<file path="config.mk">
export PLATFORM = asap7
export DESIGN_NAME = seq_mult_signed
export DESIGN_NICKNAME = d
export VERILOG_FILES = /design/src/rtl/seq_mult_signed.sv
export SDC_FILE = /design/constraint.sdc
export NUM_CORES = 1
export LEC_CHECK = 0
export BUFFER_PORTS_ARGS = -buffer_cell BUFx2_ASAP7_75t_R
export CAP_MARGIN = 10
export CORE_UTILIZATION = 40
export CORNER = TC
export DETAILED_ROUTE_END_ITERATION = 10
export MAX_ROUTING_LAYER = M5
export PLACE_DENSITY = 0.67
export SYNTH_ARGS = -nofsm -noshare
export SYNTH_HDL_FRONTEND = slang
export SYNTH_SLANG_ARGS = --single-unit
</file>
<file path="constraint.sdc">
# times in ps, capacitances in fF
create_clock -name clk -period 476 [get_ports clk]
set_input_delay 23.8 -clock clk [delete_from_list [all_inputs] [get_ports clk]]
set_output_delay 23.8 -clock clk [all_outputs]
set_load 2 [all_outputs]
</file>
<file path="src/rtl/seq_mult_signed.sv">
// seq_mult_signed
// Iterative radix-2 shift-add multiplier with a start/busy/done handshake.
// Supports unsigned and two's-complement signed operands, selected per
// operation. Signed operations multiply magnitudes, then negate the
// 2*WIDTH-bit result when the operand signs differ.
//
// Ports
//   clk          rising-edge clock
//   rst          synchronous, active-high reset (clears control and data)
//   start        request a multiplication; accepted in IDLE or DONE
//   signed_mode  1 = two's-complement operands, 0 = unsigned; sampled with start
//   mul_1        multiplicand, sampled with start
//   mul_2        multiplier, sampled with start
//   busy         high while iterating
//   done         one-cycle pulse when product is updated
//   product      registered 2*WIDTH-bit result, held until the next done
module seq_mult_signed #(
    parameter int WIDTH = 8
) (
    input  logic                 clk,
    input  logic                 rst,
    input  logic                 start,
    input  logic                 signed_mode,
    input  logic [WIDTH-1:0]     mul_1,
    input  logic [WIDTH-1:0]     mul_2,
    output logic                 busy,
    output logic                 done,
    output logic [2*WIDTH-1:0]   product
);

    localparam int CNT_W = $clog2(WIDTH + 1);

    typedef enum logic [1:0] {IDLE, RUN, DONE} state_t;

    state_t              state;
    logic [WIDTH-1:0]    acc;
    logic [WIDTH-1:0]    mplier;
    logic [WIDTH-1:0]    mcand;
    logic [CNT_W-1:0]    cnt;
    logic                neg;

    logic [WIDTH:0]      sum;
    logic [2*WIDTH-1:0]  shifted;

    // Magnitude of an operand held in WIDTH unsigned bits. The most negative
    // value maps onto 2^(WIDTH-1), which still fits.
    function automatic logic [WIDTH-1:0] magnitude(input logic [WIDTH-1:0] v,
                                                   input logic             is_signed);
        logic signed [WIDTH-1:0] sv;
        sv = $signed(v);
        if (is_signed && v[WIDTH-1])
            return WIDTH'(-sv);
        return v;
    endfunction

    // Applies the result sign; negating zero yields zero.
    function automatic logic [2*WIDTH-1:0] apply_sign(input logic [2*WIDTH-1:0] mag,
                                                      input logic               is_neg);
        logic signed [2*WIDTH-1:0] smag;
        smag = $signed(mag);
        if (is_neg)
            return (2*WIDTH)'(-smag);
        return mag;
    endfunction

    // One iteration: conditional add into the upper half with carry kept in
    // the extra sum bit, then {carry, acc, mplier} shifted right by one.
    always_comb begin
        sum     = {1'b0, acc} + (mplier[0] ? {1'b0, mcand} : {(WIDTH+1){1'b0}});
        shifted = {sum, mplier[WIDTH-1:1]};
    end

    always_ff @(posedge clk) begin
        if (rst) begin
            state   <= IDLE;
            busy    <= 1'b0;
            done    <= 1'b0;
            product <= '0;
            acc     <= '0;
            mplier  <= '0;
            mcand   <= '0;
            cnt     <= '0;
            neg     <= 1'b0;
        end else begin
            case (state)
                IDLE, DONE: begin
                    done <= 1'b0;
                    if (start) begin
                        mcand  <= magnitude(mul_1, signed_mode);
                        mplier <= magnitude(mul_2, signed_mode);
                        neg    <= signed_mode & (mul_1[WIDTH-1] ^ mul_2[WIDTH-1]);
                        acc    <= '0;
                        cnt    <= CNT_W'(WIDTH);
                        busy   <= 1'b1;
                        state  <= RUN;
                    end else begin
                        state  <= IDLE;
                    end
                end
                RUN: begin
                    acc    <= shifted[2*WIDTH-1:WIDTH];
                    mplier <= shifted[WIDTH-1:0];
                    cnt    <= cnt - CNT_W'(1);
                    // Last iteration: the product is taken from this cycle's
                    // shifted value so done follows the final step directly.
                    if (cnt == CNT_W'(1)) begin
                        product <= apply_sign(shifted, neg);
                        done    <= 1'b1;
                        busy    <= 1'b0;
                        state   <= DONE;
                    end
                end
                default: begin
                    busy  <= 1'b0;
                    done  <= 1'b0;
                    state <= IDLE;
                end
            endcase
        end
    end

endmodule

</file>
==> results of run 1 <==
## flip-flops by register name, indices dropped and copies added, names as in the netlist
signal and cells:
product 16, acc 8, mcand 8, mplier 8, cnt 4, state 2, busy 1, done 1
neg 1
## worst paths after layout
check	startpoint	endpoint	slack, ps	cells after the start
worst max register to register	mplier[0]	product[15]	59	9
worst min-delay path	mul_1[6]	mcand[7]	6	4
worst max-delay path	mplier[0]	product[15]	59	9
worst min register to register	acc[1]	acc[1]	61	1
## per-stage QoR
stage	worst slack, ps	hold slack [ps]	total power [mW]	cells
6_report	59.4	6.49	0.273	477
5_1_grt	48.2	6.62	0.280	477
4_1_cts	62.5	6.41	0.274	477
3_5_place_dp	63.3	55.7	0.212	465
3_3_place_gp	69.4	54.9	0.211	465
2_1_floorplan	47.1	33.6	0.205	375
## worst max-delay path, cell delays in order (launching register included)
cell	delay, ps
DFFHQNx1	58
BUFx3	47
NOR2x1	26
FAx1	48
XNOR2x2	47
XNOR2x2	33
AND4x2	46
AND5x2	49
AND5x1	44
AOI211x1	12
## cells in the final DEF, fill, tap and decap left out, types with 2 or more instances in the layout
| master | netlist | layout |
|---|---|---|
| AOI211x1 | 3 | 3 |
| AOI21x1 | 5 | 5 |
| OR2x2 | 13 | 13 |
| XNOR2x2 | 14 | 14 |
| MAJx2 | 3 | 3 |
| OR4x1 | 3 | 3 |
| BUFx3 | 3 | 2 |
| AND4x1 | 3 | 3 |
| BUFx4 | 0 | 5 |
| BUFx2 | 21 | 42 |
| OA211x2 | 30 | 30 |
| XOR2x2 | 21 | 21 |
| AO31x2 | 4 | 4 |
| OAI21x1 | 5 | 5 |
| XNOR2x1 | 3 | 3 |
| NOR2x1 | 15 | 15 |
| NAND3x1 | 2 | 2 |
| OA21x2 | 12 | 12 |
| OR3x1 | 16 | 16 |
| OR5x1 | 2 | 2 |
| NAND2x1 | 14 | 14 |
| AND5x1 | 2 | 2 |
| AND3x1 | 17 | 17 |
| AO21x1 | 34 | 34 |
| AO221x1 | 3 | 3 |
| DFFHQNx1 | 49 | 49 |
| AND2x2 | 13 | 13 |
| OAI22x1 | 14 | 14 |
| INVx1 | 35 | 35 |
| AO32x1 | 3 | 3 |
## power groups by stage
stage | Combinational [mW] | Clock (mW) | Sequential (mW)
detailed placement | 0.0669 | 0 | 0.145
CTS | 0.0677 | 0.0657 | 0.140
global placement | 0.0662 | 0 | 0.145
global route | 0.0708 | 0.0688 | 0.141
finish | 0.0675 | 0.0649 | 0.140
floorplan | 0.0646 | 0 | 0.141
## layer usage
layer | routed length [um] | share of wire [%] | vias up
M1 | - | - | 1347
M2 | 387 | 45 | 1796
M3 | 409 | 47 | 125
M4 | 49 | 5.7 | 19
M5 | 17 | 2.0 | 0
M6 | 0 | 0 | 0
M7 | 0 | 0 | -
## area by class of cell
class | instances | area [sq um]
well taps | 80 | 2.33
inverters | 35 | 1.53
multi-input cells | 262 | 30.2
clock inverters | 1 | 0.0729
clock buffers | 7 | 0.700
repair buffers | 43 | 3.16
fillers | 583 | 66.1
flip-flops and latches | 49 | 14.3
## cell families after synthesis
| group | count (synthesis) |
|---|---|
| XOR/XNOR | 38 |
| adder cells (fa/ha/maj) | 4 |
| buffers and inverters | 64 |
| flip-flops | 49 |
| AO/OA/AOI/OAI | 116 |
| AND/OR/NAND/NOR | 104 |
## what timing repair did
action                    4_1_cts  5_1_grt
hold buffers                    4        0
hold endpoints to repair        4        0
setup buffers                   0        0
==> metrics.txt, run 1 <==
Crit Path Class flop to flop; Commonest cells post-synth DFFHQNx1 (49), INVx1 (35), AO21x1 (34); core area 118 sq um; Hold/Removal Path Class input pin to flop; fin area 52.3 sq um; CTS sink count 49; vias in the first global route 2,977; Yosys warning count 1; Final Hold Viols 0; global-route M4 utilization 1.27%; share of layout cells above drive strength 1 42.1%; CP Launch Type flop; DP HPWL 650 um; Num CTS Buffers 5; Mapped Area 48.6 sq um; total track usage 8.09%; DP Area 51.2 sq um; Pint 0.190 mW; DRC violations left 0; Worst Path Required 529 ps; grt total ovfl 0; crit share post-route 87.5%; top cells by area, synth DFFHQNx1 (29%), OA211x2 (7.2%), XOR2x2 (6.9%), AO21x1 (6.1%), XNOR2x2 (4.6%); Data arrival, critical path 470 ps; Detailed Route WL 863 um; final net count 417; Setup TNS 0 ps; adder-cell share of the synthesized area 1.23%; Max Cap Viol 0; H-Tree Depth 2; Area Growth Syn to Fin 7.59%; first-iteration detailed-routing DRC count 71; Most used DFF post-synth DFFHQNx1; flops & latches, synth 49; DRT Pass-1 Iters 2; highest clock rate 2.40 GHz; main combinational cell family by area after synthesis compound AO/OA/AOI/OAI gates; first-pass GRT wire length 1.39 mm; Gate power share 24.8%; Post-Syn Nets 396; switching share of power 30.1%; clk slew on worst S/H paths 28 ps; Setup violations, final 0; vias after detailed routing 3,287; status complete, no violations; Die Span X 13.0 um; Clock Latency Late Sink 58 ps; CP endpoint kind flop; CTS tree done; count leader, synth DFFHQNx1; largest net degree at the start of global routing 36; Synth top area share 29.4%; Vias per Instance 6.89; Compound-Gate Fraction of Synth Area 28.1%; Post-CTS Resized 0; Simple-Gate Fraction of Synth Area 20.2%; RSZ-0062 raised after global routing false; VDD IR max 2530 uV; Antenna Nets Post-Route 0; post-layout util 44.2%; area leader, netlist DFFHQNx1; M3 usage 11.7%; gr busiest metal M2; Synth Instances 375; CP Max Fanout 28; die area 170 sq um; synthesized area per cell 0.130 sq um; I/O Pins 38; initial core utilization 41.1%; Rows 40; minimum clock period 417 ps; power per cell area 5210 mW/mm^2; WL/cell 1.81 um; Worst Tran Pin Value 214 ps; clock power share 23.8%; xor/xnor share of the synthesized area 12.6%; Psw 0.0822 mW; CTS root buffer BUFx4; GPL Wtd Cong 0.581; Reg power frac 51.4%; PortBufs 37; Synth cell types 40; Final Skew 3.52 ps; Antenna diodes 0; Async S/R FF share, synth 0%; register area share after synthesis 29.4%; M2 GRT Util 16.1%; max_slew headroom 33.0%; CTS max path bufs 2; Die H 13.0 um; Leak 47.2 nW; Pins Over Slew Limit 0
Power figures use the tool's default switching activity.
==> inputs of run 2 (changes only) <==
--- a/config.mk
+++ b/config.mk
@@ -11,7 +11,7 @@
 export CORNER = TC
 export DETAILED_ROUTE_END_ITERATION = 10
 export MAX_ROUTING_LAYER = M5
-export PLACE_DENSITY = 0.67
+export PLACE_DENSITY = 0.69
 export SYNTH_ARGS = -nofsm -noshare
 export SYNTH_HDL_FRONTEND = slang
 export SYNTH_SLANG_ARGS = --single-unit
==> constraint.sdc (replaced) <==
# times in ps, capacitances in fF
create_clock -name clk -period 365 [get_ports clk]
set_input_delay 18.25 -clock clk [delete_from_list [all_inputs] [get_ports clk]]
set_output_delay 18.25 -clock clk [all_outputs]
set_load 2 [all_outputs]
==> metrics.txt, run 2 (synthesis gave the netlist of run 1 again) <==
first-iteration detailed-routing DRC count 61; VDD IR max 2800 uV; DP Area 53.7 sq um; CTS max path bufs 2; Hold/Removal Path Class input pin to flop; CP Launch Type flop; vias in the first global route 3,123; total track usage 8.26%; CP Max Fanout 5; Final Skew 4.43 ps; minimum clock period 380 ps; fin area 55.5 sq um; Setup WS post-layout -14.9 ps; DRC violations left 0; largest stage delay on the critical path 58 ps; Leak 53.3 nW; Worst Tran Pin Value 186 ps; GPL Wtd Cong 0.571; PortBufs 37; power per cell area 6800 mW/mm^2; commonest non-fill, non-tap cell in the layout DFFHQNx1; Area Growth Syn to Fin 14.1%; CTS tree done; Pins Over Slew Limit 0; Min-Delay Endpoint mcand[7]; WHS 0.323 ps; grt total ovfl 0; crit share post-route 104%; most frequent cells in the layout DFFHQNx1 (49), BUFx2 (42), INVx1 (34), AO21x1 (34), BUFx3 (33); Final Hold Viols 0; core area 118 sq um; R2R setup slack -15 ps; critical path cell sequence BUFx3, NOR2x1, FAx1, BUFx3, XNOR2x2, XNOR2x2, AND4x2, BUFx3, NOR2x2, XNOR2x2, OA211x2; RSZ-0062 raised after global routing true; CTS root buffer BUFx4; highest clock rate 2.63 GHz; Clock Latency Late Sink 59 ps; vias after detailed routing 3,416; initial core utilization 41.1%; status finished, violations left; WL/cell 1.66 um; max FFs per register 16; Crit Path Class flop to flop; DP HPWL 659 um; FF-to-FF Start mplier[0]; WP buf/inv 3; Antenna Nets Post-Route 0; Hold Path Depth 4; clk slew on worst S/H paths 28 ps; worst r2r path cells 11; max_slew headroom 41.9%; DRT Pass-1 Iters 4; crit path from mplier[0]; Top reg by flops product; die area 170 sq um; failing checks negative setup slack; Die Span X 13.0 um; Rows 40; H-Tree Depth 2; Num CTS Buffers 5; first-pass GRT wire length 1.42 mm; Crit path max-delay family XOR/XNOR gates; largest net degree at the start of global routing 28; RR Endpoint product[10]; share of layout cells above drive strength 1 47.0%; Worst Path Required 413 ps; final net count 450; Max Cap Viol 0; Data arrival, critical path 428 ps; Die H 13.0 um; slowest CP cell DFFHQNx1; Antenna diodes 0; CP endpoint kind flop; I/O Pins 38; Vias per Instance 6.70; Detailed Route WL 847 um; CTS sink count 49; Setup violations, final 6; min-delay src mul_1[6]
[run 2: changes by cell type in the layout (fill, tap and decap cells not counted)]
| cell | change |
|---|---|
| BUFx3 | +31 |
| BUFx10 | +1 |
| BUFx6f | +1 |
| INVx1 | -1 |
| INVx2 | +1 |
| INVx3 | -1 |
| INVx5 | +1 |
| NOR2x1 | -1 |
| NOR2x2 | +1 |
[run 2: area by class of cell]
| class | instances | area (sq um) |
|---|---|---|
| clock buffers | 7 | 0.831 |
| clock inverters | 1 | 0.102 |
| fillers | 610 | 62.9 |
| inverters | 35 | 1.55 |
| multi-input cells | 262 | 30.3 |
| flip-flops and latches | 49 | 14.3 |
| well taps | 80 | 2.33 |
| repair buffers | 76 | 6.09 |
[run 2: per-layer routing]
layer / routed length [um] / up-vias / GRT usage (%) / share of wire (%)
M5: 22 / 0 / 1.73 / 2.6
M4: 57 / 19 / 1.39 / 6.7
M1: - / 1415 / - / -
M7: 0 / - / - / 0
M2: 372 / 1839 / 15.6 / 44
M3: 394 / 143 / 12.2 / 47
M6: 0 / 0 / - / 0
[run 2: through the flow]
step	setup TNS, ps	power (mW)	setup WS, ps	std cells	utilization (%)
6_report	-62.0	0.377	-14.9	510	46.8
5_1_grt	-135	0.388	-25.6	510	46.8
4_1_cts	-18.2	0.378	-14.1	508	46.6
3_5_place_dp	-31.2	0.285	-17.5	492	45.3
3_3_place_gp	-16.0	0.284	-12.6	492	45.3
2_1_floorplan	-273	0.268	-59.2	375	-
[run 2: repair_timing]
item,CTS,global route
setup buffers,3,2
gates resized for setup,0,2
hold buffers,5,0
endpoints found under the hold margin,5,0
pin swaps,6,10
endpoints found under the setup margin,5,7
[run 2: worst max path at each step]
stage	endpoint	slack (ps)	cells past startpoint
finish	product[10]	-15	11
global route	product[15]	-26	10
CTS	product[15]	-14	10
detailed placement	product[15]	-18	10
global placement	product[15]	-13	10
floorplan	product[15]	-59	12
[run 2: report_power, final]
part           switching (mW)  total, mW  internal (mW)
Sequential            0.00951      0.179          0.170
Combinational          0.0488      0.101         0.0522
Clock                  0.0533     0.0965         0.0432
Total                   0.112      0.377          0.265
[run 2: worst min-delay path, stage by stage]
cell,delay (ps)
BUFx2,15
OR3x1,15
AO21x1,19
AOI21x1,9
